[src/rtl/serializador_paralelo_serial_if.sv]
// Purpose: handshake/stream bundle between the upstream word source, the
//          parallel-to-serial converter and the serial shift register.
// Signals:
//   dado_in      parallel word offered by the source
//   valido_in    source offers dado_in this cycle
//   pronto_out   converter can take a word this cycle
//   saida        serial bit towards the shift register input
//   saida_valida saida carries a data bit this cycle
//   fim_palavra  single-cycle pulse on the last bit of each word
// Modports: master = word source / stream consumer side, slave = converter.
interface serializador_paralelo_serial_if #(
    parameter int WIDTH = 4
);
    logic [WIDTH-1:0] dado_in;
    logic             valido_in;
    logic             pronto_out;
    logic             saida;
    logic             saida_valida;
    logic             fim_palavra;

    modport master (
        output dado_in,
        output valido_in,
        input  pronto_out,
        input  saida,
        input  saida_valida,
        input  fim_palavra
    );

    modport slave (
        input  dado_in,
        input  valido_in,
        output pronto_out,
        output saida,
        output saida_valida,
        output fim_palavra
    );
endinterface

[src/rtl/serializador_paralelo_serial.sv]
// Purpose: converts parallel words into a serial bit stream for the serial
//          input of the downstream shift register. A one-word holding buffer
//          lets words follow each other without bubbles; GAP idle cycles can
//          be inserted after every word.
// Ports:
//   clock  rising-edge clock
//   reset  asynchronous, active-low reset
//   bus    slave side of serializador_paralelo_serial_if (dado_in,
//          valido_in in; pronto_out, saida, saida_valida, fim_palavra out)
// The interface instance must be built with the same WIDTH as this module.
module serializador_paralelo_serial #(
    parameter int WIDTH     = 4,
    parameter int MSB_FIRST = 1,
    parameter int GAP       = 0
) (
    input  logic                              clock,
    input  logic                              reset,
    serializador_paralelo_serial_if.slave     bus
);
    localparam int CW = $clog2(WIDTH);
    localparam logic [CW-1:0] LAST_BIT = CW'(WIDTH - 1);
    localparam logic [3:0]    GAP_LAST = 4'(GAP - 1);

    typedef enum logic [1:0] {OCIOSO, DESLOCA, PAUSA} estado_t;

    estado_t          state, state_next;
    logic [WIDTH-1:0] shifter, shifter_next;
    logic [WIDTH-1:0] buffer, buffer_next;
    logic             buffer_cheio, cheio_next;
    logic [CW-1:0]    cnt, cnt_next;
    logic [3:0]       gap_cnt, gap_next;
    logic             saida_r, saida_next;
    logic             valida_r, valida_next;
    logic             fim_r, fim_next;
    logic             accept;
    logic             do_load;
    logic [WIDTH-1:0] load_word;

    // Ready depends only on registered state, never on valido_in.
    assign accept         = bus.valido_in && !buffer_cheio;
    assign bus.pronto_out = !buffer_cheio;
    assign bus.saida        = saida_r;
    assign bus.saida_valida = valida_r;
    assign bus.fim_palavra  = fim_r;

    always_ff @(posedge clock or negedge reset) begin
        if (!reset) begin
            state        <= OCIOSO;
            shifter      <= '0;
            buffer       <= '0;
            buffer_cheio <= 1'b0;
            cnt          <= '0;
            gap_cnt      <= '0;
            saida_r      <= 1'b0;
            valida_r     <= 1'b0;
            fim_r        <= 1'b0;
        end else begin
            state        <= state_next;
            shifter      <= shifter_next;
            buffer       <= buffer_next;
            buffer_cheio <= cheio_next;
            cnt          <= cnt_next;
            gap_cnt      <= gap_next;
            saida_r      <= saida_next;
            valida_r     <= valida_next;
            fim_r        <= fim_next;
        end
    end

    always_comb begin
        state_next   = state;
        shifter_next = shifter;
        buffer_next  = buffer;
        cheio_next   = buffer_cheio;
        cnt_next     = cnt;
        gap_next     = gap_cnt;
        saida_next   = saida_r;
        valida_next  = valida_r;
        do_load      = 1'b0;
        load_word    = bus.dado_in;

        case (state)
            OCIOSO: begin
                if (accept) begin
                    do_load = 1'b1;
                end
            end
            DESLOCA: begin
                if (cnt == LAST_BIT) begin
                    if (GAP > 0) begin
                        state_next  = PAUSA;
                        saida_next  = 1'b0;
                        valida_next = 1'b0;
                        gap_next    = '0;
                    end else if (buffer_cheio) begin
                        do_load    = 1'b1;
                        load_word  = buffer;
                        cheio_next = 1'b0;
                    end else if (accept) begin
                        do_load = 1'b1;
                    end else begin
                        state_next  = OCIOSO;
                        saida_next  = 1'b0;
                        valida_next = 1'b0;
                    end
                end else begin
                    cnt_next = cnt + 1'b1;
                    if (MSB_FIRST != 0) begin
                        shifter_next = shifter << 1;
                        saida_next   = shifter[WIDTH-2];
                    end else begin
                        shifter_next = shifter >> 1;
                        saida_next   = shifter[1];
                    end
                end
            end
            PAUSA: begin
                if (gap_cnt == GAP_LAST) begin
                    if (buffer_cheio) begin
                        do_load    = 1'b1;
                        load_word  = buffer;
                        cheio_next = 1'b0;
                    end else if (accept) begin
                        do_load = 1'b1;
                    end else begin
                        state_next = OCIOSO;
                    end
                end else begin
                    gap_next = gap_cnt + 1'b1;
                end
            end
            default: begin
                state_next  = OCIOSO;
                saida_next  = 1'b0;
                valida_next = 1'b0;
            end
        endcase

        // A word accepted while the shifter is busy waits in the buffer.
        if (accept && !do_load) begin
            buffer_next = bus.dado_in;
            cheio_next  = 1'b1;
        end

        // The shifter keeps the whole word; saida already carries the bit
        // that leaves first, so later shifts expose the next one.
        if (do_load) begin
            state_next   = DESLOCA;
            shifter_next = load_word;
            cnt_next     = '0;
            valida_next  = 1'b1;
            saida_next   = (MSB_FIRST != 0) ? load_word[WIDTH-1] : load_word[0];
        end

        fim_next = (state_next == DESLOCA) && (cnt_next == LAST_BIT);
    end
endmodule

[src/flat_wrapper.sv]
// flat-port wrapper written by rule: the top's interface ports become plain ports
module serializador_paralelo_serial_flat 
#(
    parameter int WIDTH     = 4,
    parameter int MSB_FIRST = 1,
    parameter int GAP       = 0
)
  (clock, reset, bus_dado_in, bus_valido_in, bus_pronto_out, bus_saida, bus_saida_valida, bus_fim_palavra);
  serializador_paralelo_serial_if #(.WIDTH(WIDTH)) bus_i ();
  input  logic clock;
  input  logic reset;
  input wire logic [$bits(bus_i.dado_in)-1:0] bus_dado_in;
  input wire logic [$bits(bus_i.valido_in)-1:0] bus_valido_in;
  output wire logic [$bits(bus_i.pronto_out)-1:0] bus_pronto_out;
  output wire logic [$bits(bus_i.saida)-1:0] bus_saida;
  output wire logic [$bits(bus_i.saida_valida)-1:0] bus_saida_valida;
  output wire logic [$bits(bus_i.fim_palavra)-1:0] bus_fim_palavra;
  assign bus_i.dado_in = bus_dado_in;
  assign bus_i.valido_in = bus_valido_in;
  assign bus_pronto_out = bus_i.pronto_out;
  assign bus_saida = bus_i.saida;
  assign bus_saida_valida = bus_i.saida_valida;
  assign bus_fim_palavra = bus_i.fim_palavra;
  serializador_paralelo_serial #(.WIDTH(WIDTH), .MSB_FIRST(MSB_FIRST), .GAP(GAP)) u_core (.clock(clock), .reset(reset), .bus(bus_i));
endmodule
[config.mk]
export PLATFORM = ihp-sg13g2
export DESIGN_NAME = serializador_paralelo_serial_flat
export DESIGN_NICKNAME = d
export VERILOG_FILES = /design/src/rtl/serializador_paralelo_serial_if.sv /design/src/rtl/serializador_paralelo_serial.sv /design/src/flat_wrapper.sv
export SDC_FILE = /design/constraint.sdc
export NUM_CORES = 1
export LEC_CHECK = 0
export BUFFER_PORTS_ARGS = -buffer_cell sg13g2_buf_2
export CAP_MARGIN = 5
export CORE_AREA = 35 35 98 101
export CTS_CLUSTER_SIZE = 4
export DETAILED_ROUTE_END_ITERATION = 12
export DIE_AREA = 0 0 133 136
export PLACE_DENSITY = 0.74
export SYNTH_ARGS = -nofsm -noshare
export SYNTH_HDL_FRONTEND = slang
export SYNTH_SLANG_ARGS = --single-unit
[constraint.sdc]
create_clock -name clock -period 2.35 [get_ports clock]
set_input_delay 0.3525 -clock clock [delete_from_list [all_inputs] [get_ports clock]]
set_output_delay 0.3525 -clock clock [all_outputs]
set_load 0.05 [all_outputs]
==> out/metrics.cfg, run 1 <==
[status]
status=finished clean

[die]
die_w_um=133
taps=0
start_util=0.430
dieHeight_um=136
dieArea_um2=18100
rows=16
ioPinCount=11
design.core.area_um2=3800

[route]
vias_per_cell=6.29
vias=616
routed_wirelength_um=2580
wl_per_cell_um=26.3
route.detailed.drc=0
drtIter0Drc=21
first_pass_iters=3
postRouteAntennaNets=0

[power_and_ir_drop]
powerDensity_nw_per_um2=314
p_sw_frac=0.139
pwr-share-seq=0.773
intPower_uw=477
power_frac_comb=0.024
p_leak_nw=133
p_total_uw=555
p_clk_frac=0.204
net-switching-power_uw=77.2
ir_drop_mv=1.19

[critical_path]
worstReg2RegStart=u_core.state[0]
required_ps=2430
r2r-end=u_core.shifter[1]
reg2reg_depth=6
critPathKind=reg2reg
cp-start-kind=flip-flop
rrSetupSlack_ps=1080
arrival_ps=1340
end_kind=flip-flop
path_max_fanout=6

[yosys]
synth_nets=87
synth_area_leader_cell=dfrbpq_1
ys_seq_area_frac=0.569
syn-cell-area_um2=1630
synth-compound-area-share=0.0832
synth_commonest_cells=dfrbpq_1 (19), mux2_1 (13), nor2_1 (8), o21ai_1 (6)
synth-main-ff-cell=dfrbpq_1
synthSimpleGateAreaFrac=0.152
yosys_warnings=1
synthXorXnorAreaFrac=0.0178
avgSynthCellArea_um2=20.4
synth_comb_area_leader=simple AND/OR/NAND/NOR gates
yosys-top-cells-area=dfrbpq_1 (57%), mux2_1 (14%), nor2_1 (3.6%)
ys_types=23
synth.most_common_cell=dfrbpq_1
synth_mux_area_frac=0.144
synth_seq_cells=19
synth_cells=80
netlist.area_leader.share=0.569

[placed_design]
hpwl_um=1980
port-buffer-count=10
gp_congestion=0.473
dpl.cell_count=92

[sta]
drv_fanout=0
slew_viol_final=0
fin_crit_sh=0.539
finalSetupTns_ps=0
setup_viol=0
hold_viol_final=0
fmax_mhz=790
worst_pin_slew_ps=337
slew_headroom=0.866
rsz0062_at_grt=false
fin_crit_ps=1270
fin_skew_ps=4.77

[global_route]
grt_pass1_wl_um=4170
grt-ovfl-total=0
grt_max_degree=9
antenna_found_initial=0
grt_use_total=0.0216
grt_pass1_vias=689

[cells_and_area]
fin_nets=106
layout-drive-gt1-share=0.163
area_delta_synth_final_pct=8.10
antenna_cells=0
fillers=233
instances_no_fill=98

[cts]
path_clk_slew_ps=60
cts_setup_buffers=0
ctsHoldBuffers=0
cts.repair.resized=0
cts_buffers=5
cts_tree=done
clock-sinks=19
clock_latency_ps=190
h-tree-depth=2
root_buffer=buf_2
clk_path_buf_depth=2

[hold_path]
min_to=u_core.gap_cnt[1]
hp-start=u_core.gap_cnt[1]
holdPathStages=1
min_path_type=reg2reg

[flow_run]
max_cap_viol_count=0

-- critical path: stages (launching register included) --
cell and delay (ps):
dfrbpq_1 210, buf_1 120, nor2b_2 130, and3_1 100
o21ai_1 250, mux2_1 230, mux2_1 110
-- routing by layer --
layer   global-route usage  vias to the layer above  routed length, µm
Metal1                   -                      328                  -
Metal3              0.0363                        4               1230
Metal4                   0                        0                 10
Metal5                   0                        -                  0
Metal2              0.0520                      284               1340
-- power by group through the flow --
stage | clock, mW | sequential, mW | combinational (mW)
after floorplan | 0 | 0.435 | 0.00379
after global placement | 0 | 0.435 | 0.0128
after detailed placement | 0 | 0.436 | 0.0130
after CTS | 0.117 | 0.428 | 0.0133
after global routing | 0.129 | 0.428 | 0.0145
final | 0.113 | 0.429 | 0.0131
-- final cells by class --
type | instances | area (µm²) | area share
flip-flops and latches | 19 | 931 | 0.527
repair buffers | 14 | 120 | 0.0678
clock buffers | 5 | 45.4 | 0.0257
inverters | 3 | 16.3 | 0.00924
multi-input cells | 56 | 650 | 0.368
clock inverters | 1 | 5.44 | 0.00308
-- cell families after synthesis --
family	Yosys count
AO/OA/AOI/OAI	13
flip-flops	19
XOR/XNOR	2
buffers and inverters	5
AND/OR/NAND/NOR	28
multiplexers	13
-- per-stage QoR --
stage | util | hold WS (ps) | cell area (µm²) | setup WS, ps
after floorplan | - | 271 | 1630 | 1250
after global placement | 0.451 | 286 | 1720 | 1060
after detailed placement | 0.451 | 299 | 1720 | 1070
after CTS | 0.465 | 318 | 1770 | 1090
after global routing | 0.465 | 330 | 1770 | 995
final | 0.465 | 317 | 1770 | 1080
-- sequential cells by signal, indices dropped and copies added (netlist names) --
signal,cells
u_core.bus.saida_valida,1
u_core.cnt,2
u_core.bus.fim_palavra,1
u_core.gap_cnt,4
u_core.state,2
u_core.shifter,3
u_core.buffer_cheio,1
u_core.bus.saida,1
u_core.buffer,4
-- placed cells by master, fill, tap and decap left out, types with 2 or more instances in the layout --
cell type and n:
nand2_1 4, buf_2 15, nor2b_1 4, buf_1 4
a21o_1 3, inv_1 4, dfrbpq_1 19, nand3_1 2
and3_1 2, a21oi_1 2, mux2_1 13, nor2_1 8
or2_1 2, o21ai_1 6, nand2b_1 2
-- how the worst max path moves through the flow --
stage / depth (start not counted) / endpoint / startpoint / slack (ps)
CTS: 6 / u_core.shifter[1] / u_core.state[0] / 1090
detailed placement: 5 / u_core.buffer[0] / bus_valido_in / 1070
finish: 6 / u_core.shifter[1] / u_core.state[0] / 1080
global placement: 5 / u_core.buffer[1] / bus_valido_in / 1060
floorplan: 4 / u_core.buffer[0] / bus_valido_in / 1250
global route: 6 / u_core.shifter[1] / u_core.state[0] / 990
Note: power is estimated with default switching activity, not from simulation.
==> run 2, diff against run 1 <==
--- a/config.mk
+++ b/config.mk
@@ -11,7 +11,7 @@
 export CTS_CLUSTER_SIZE = 4
 export DETAILED_ROUTE_END_ITERATION = 12
 export DIE_AREA = 0 0 133 136
-export PLACE_DENSITY = 0.74
+export PLACE_DENSITY = 0.76
 export SYNTH_ARGS = -nofsm -noshare
 export SYNTH_HDL_FRONTEND = slang
 export SYNTH_SLANG_ARGS = --single-unit
==> constraint.sdc (replaced) <==
create_clock -name clock -period 1.1 [get_ports clock]
set_input_delay 0.165 -clock clock [delete_from_list [all_inputs] [get_ports clock]]
set_output_delay 0.165 -clock clock [all_outputs]
set_load 0.05 [all_outputs]
==> run 2 against run 1 <==
Core utilization rose by 5.0 points. Wire length rose by 5.7%. Die area did not move. Hold slack got worse by 140 ps. First-iteration DRC count rose by 4.8%. Fmax rose by 18%. Critical endpoint is now u_core.bus.saida.
==> out/metrics.cfg, run 2 (synthesized netlist as in run 1, its figures left out) <==
[placed_design]
gp_congestion=0.461
hpwl_um=2040
placed_area_um2=1800
port-buffer-count=10

[cells_and_area]
fillers=223
area_delta_synth_final_pct=19.6
antenna_cells=0
layout-drive-gt1-share=0.237
final_cell_mix=buf_1 (21), buf_2 (17), dfrbpq_1 (14), mux2_1 (13), nor2_1 (8)
top_regs=u_core.buffer (4), u_core.gap_cnt (4), u_core.shifter (3)
fin_nets=126
stdcell_area_um2=1960
final_common_cell=buf_1

[global_route]
grt_max_degree=9
grt_use_total=0.0214
grt-ovfl-total=0
grt_pass1_wl_um=4190
antenna_found_initial=0
grt_pass1_vias=673

[hold_path]
min_path_type=in2reg
min_to=u_core.buffer[2]
hp-start=bus_dado_in[2]
holdPathStages=2

[cts]
h-tree-depth=2
cts_buffers=5
path_clk_slew_ps=60
clock-sinks=19
root_buffer=buf_2
clk_path_buf_depth=2
ctsHoldBuffers=0
clock_latency_ps=180
cts_tree=done

[route]
route.detailed.drc=0
wl_per_cell_um=23.1
wl_metal3_um=1070
metal2_length_um=1630
vias_per_cell=5.62
drtIter0Drc=22
vias=663
routed_wirelength_um=2730
first_pass_iters=4
routed-wl-metal4_um=24
postRouteAntennaNets=0

[critical_path]
arrival_ps=1150
cp_cell_sequence=nand4_1, buf_2, o21ai_1, and3_2, buf_8, o21ai_1, a21o_1
worstReg2RegStart=u_core.gap_cnt[3]
reg2reg_depth=7
cp-start-kind=flip-flop
path_buf_inv=2
slowest_stage=dfrbpq_2
crit_family=simple AND/OR/NAND/NOR gates
cpPeakStageDelay_ps=200
path_max_fanout=7
required_ps=1170
critPathKind=reg2reg
r2r-end=u_core.bus.saida
rrSetupSlack_ps=30
cp_common_cell=o21ai_1
end_kind=flip-flop

[sta]
slew_viol_final=0
rsz0062_at_grt=true
worst_pin_slew_ps=211
slew_headroom=0.916
fin_crit_ps=1070
hold_slack_ps=178
setup_viol=0
hold_viol_final=0
fmax_mhz=931
drv_fanout=0
fin_skew_ps=5.92
fin_crit_sh=0.976

[die]
start_util=0.430
ioPinCount=11
design.core.area_um2=3800
dieHeight_um=136
taps=0
rows=16
die_w_um=133
dieArea_um2=18100

[power_and_ir_drop]
powerDensity_nw_per_um2=605
p_leak_nw=124
ir_drop_mv=2.99

[flow_run]
max_cap_viol_count=0

[status]
status=finished clean

[run 2: cell count changes in the layout (fill, tap and decap cells not counted), moves of 2 or more]
cell,previous run,this run
buf_1,4,21
dfrbpq_1,19,14
dfrbpq_2,0,5
buf_2,15,17
[run 2: per-layer routing]
layer / share of wire / track usage
Metal2: 0.60 / 0.0560
Metal3: 0.39 / 0.0324
Metal4: 0.0088 / 0
Metal5: 0 / 0
[run 2: how the worst max path moves through the flow]
| stage | start | endpoint | slack, ps | cells past startpoint |
|---|---|---|---|---|
| 6_report | u_core.gap_cnt[3] | u_core.bus.saida | 30 | 7 |
| 5_1_grt | u_core.gap_cnt[3] | u_core.bus.saida | -30 | 7 |
| 4_1_cts | u_core.gap_cnt[0] | u_core.bus.saida | 0.08 | 6 |
| 3_5_place_dp | u_core.state[0] | u_core.buffer[0] | -70 | 5 |
| 3_3_place_gp | u_core.state[1] | u_core.buffer[0] | -30 | 5 |
| 2_1_floorplan | u_core.state[0] | u_core.bus.saida | 30 | 6 |
[run 2: cell type report]
cell class,instances,area (µm²),share of cell area
flip-flops and latches,19,940,0.481
multi-input cells,56,664,0.340
repair buffers,34,285,0.146
clock buffers,5,45.4,0.0232
inverters,3,16.3,0.00835
clock inverters,1,5.44,0.00278
[run 2: power breakdown]
part	total, mW	switching (mW)	internal [mW]
Sequential	0.916	0.00208	0.914
Combinational	0.0283	0.0152	0.0130
Clock	0.239	0.145	0.0932
[run 2: repair_timing]
action,in CTS,in global routing
gates resized for setup,5,5
cloned,0,0
hold endpoints to repair,0,0
endpoints found under the setup margin,8,12
setup buffers,7,4
pin swaps,4,5
[run 2: through the flow]
stage	TNS, ps	setup WS [ps]	std cells	power (mW)	utilization
after floorplan	0	31.6	80	0.938	-
after global placement	-121	-31.7	102	0.958	0.472
after detailed placement	-301	-69.0	102	0.958	0.472
after CTS	0	0.0793	115	1.19	0.506
after global routing	-118	-33.5	118	1.22	0.514
final	0	25.9	118	1.18	0.514
==> run 3, diff against run 2 <==
--- a/config.mk
+++ b/config.mk
@@ -11,7 +11,9 @@
 export CTS_CLUSTER_SIZE = 4
 export DETAILED_ROUTE_END_ITERATION = 12
 export DIE_AREA = 0 0 133 136
+export GPL_TIMING_DRIVEN = 0
 export PLACE_DENSITY = 0.76
+export SLEW_MARGIN = 20
 export SYNTH_ARGS = -nofsm -noshare
 export SYNTH_HDL_FRONTEND = slang
 export SYNTH_SLANG_ARGS = --single-unit
==> run 3 against run 2 <==
Core utilization is 0.81 points higher. Design area is 1.6% higher. Combinational power is 5% higher. Non-clock buffer count is 3 lower. Largest power group unchanged. Highest routed layer unchanged.
==> out/metrics.cfg, run 3 (synthesized netlist as in run 1, its figures left out) <==
[die]
ioPinCount=11
design.core.area_um2=3800
dieArea_um2=18100
start_util=0.430
rows=16
die_w_um=133
taps=0
dieHeight_um=136

[placed_design]
placed_area_um2=1760
dp_slack_ps=-240
port-buffer-count=10
hpwl_um=2050
gp_congestion=0.461

[cells_and_area]
antenna_cells=0
regArea_um2=943
multiInputGateArea_um2=664
stdcell_area_um2=1990
area_delta_synth_final_pct=21.5
fin_nets=123
final_common_cell=buf_2
layout-drive-gt1-share=0.287
top_regs=u_core.buffer (4), u_core.gap_cnt (4), u_core.shifter (3)
fillers=211
final_cell_mix=buf_2 (17), buf_1 (15), mux2_1 (13), dfrbpq_1 (12)

[power_and_ir_drop]
p_total_mw=1.19
powerDensity_nw_per_um2=599
pwr-share-seq=0.770
ir_drop_mv=3.85
net-switching-power_uw=169
intPower_mw=1.02
p_leak_nw=126
p_clk_frac=0.205
p_sw_frac=0.142
power_frac_comb=0.025

[cts]
h-tree-depth=2
path_clk_slew_ps=60
cts_tree=done
clk_path_buf_depth=2
clock-sinks=19
ctsHoldBuffers=0
cts_buffers=5
clock_latency_ps=200
root_buffer=buf_2

[critical_path]
path_buf_inv=2
required_ps=1180
arrival_ps=1160
r2r-end=u_core.shifter[2]
worstReg2RegStart=u_core.gap_cnt[2]
cpPeakStageDelay_ps=200
slowest_stage=dfrbpq_2
cp_cell_sequence=nand4_1, buf_2, nor2_2, o21ai_1, buf_2, mux2_1, mux2_1
cp-start-kind=flip-flop
end_kind=flip-flop
crit_family=multiplexers
critPathKind=reg2reg
path_max_fanout=4
rrSetupSlack_ps=20
reg2reg_depth=7

[hold_path]
min_to=u_core.buffer[0]
hp-start=bus_dado_in[0]
min_path_type=in2reg
holdPathStages=2

[global_route]
grt_max_degree=9
grt_pass1_wl_um=4360
grt_pass1_vias=638
antenna_found_initial=0
grt_use_total=0.0229
grt-ovfl-total=0

[sta]
hold_slack_ps=169
fin_skew_ps=9.13
fin_crit_sh=0.986
setup_viol=0
rsz0062_at_grt=true
drv_fanout=0
hold_viol_final=0
worst_pin_slew_ps=245
fmax_mhz=922
finalSetupTns_ps=0
slew_viol_final=0
slew_headroom=0.902
fin_crit_ps=1080
fin_ws_ps=15.9

[route]
drtIter0Drc=35
route.detailed.drc=0
wl_metal3_um=1080
routed_wirelength_um=2970
first_pass_iters=4
postRouteAntennaNets=0
vias=695
routed-wl-metal4_um=111
metal2_length_um=1780
wl_per_cell_um=25.8
vias_per_cell=6.04

[status]
status=finished clean

[flow_run]
max_cap_viol_count=0

run 3: worst max-delay path by stage:
stage	start	cells after the start	slack [ps]	endpoint
after global routing	u_core.gap_cnt[2]	7	-40	u_core.shifter[1]
after floorplan	u_core.state[0]	6	30	u_core.bus.saida
after global placement	u_core.state[0]	6	-90	u_core.bus.saida
after CTS	u_core.state[0]	7	9	u_core.bus.saida
final	u_core.gap_cnt[2]	7	20	u_core.shifter[2]
after detailed placement	u_core.state[0]	7	-240	u_core.bus.saida
run 3: cell type report:
| type | count | share of cell area |
|---|---|---|
| clock buffers | 5 | 0.0228 |
| multi-input cells | 56 | 0.334 |
| clock inverters | 1 | 0.00274 |
| repair buffers | 30 | 0.145 |
| inverters | 3 | 0.00822 |
| flip-flops and latches | 19 | 0.475 |
| plain buffers | 1 | 0.0119 |
run 3: per-layer routing:
layer   up-vias  GRT usage  part of all wire
Metal1      362          -                 -
Metal2      304     0.0654              0.60
Metal5        -          0                 0
Metal4        0          0             0.037
Metal3       29     0.0305              0.36
run 3: timing repair:
item                                    4_1_cts  5_1_grt
setup buffers                                11        4
resized for setup                            16        3
pin swaps                                     4        5
endpoints found under the setup margin       13        9
run 3: through the flow:
step | util | instances
floorplan | - | 80
CTS | 0.509 | 111
detailed placement | 0.463 | 95
finish | 0.522 | 115
global route | 0.522 | 115
global placement | 0.454 | 90
run 3: power by group through the flow:
stage	registers, mW	logic [mW]	clock network, mW
after floorplan	0.930	0.00810	0
after detailed placement	0.931	0.0296	0
after CTS	0.916	0.0302	0.247
after global placement	0.930	0.0250	0
after global routing	0.916	0.0328	0.269
final	0.917	0.0297	0.244
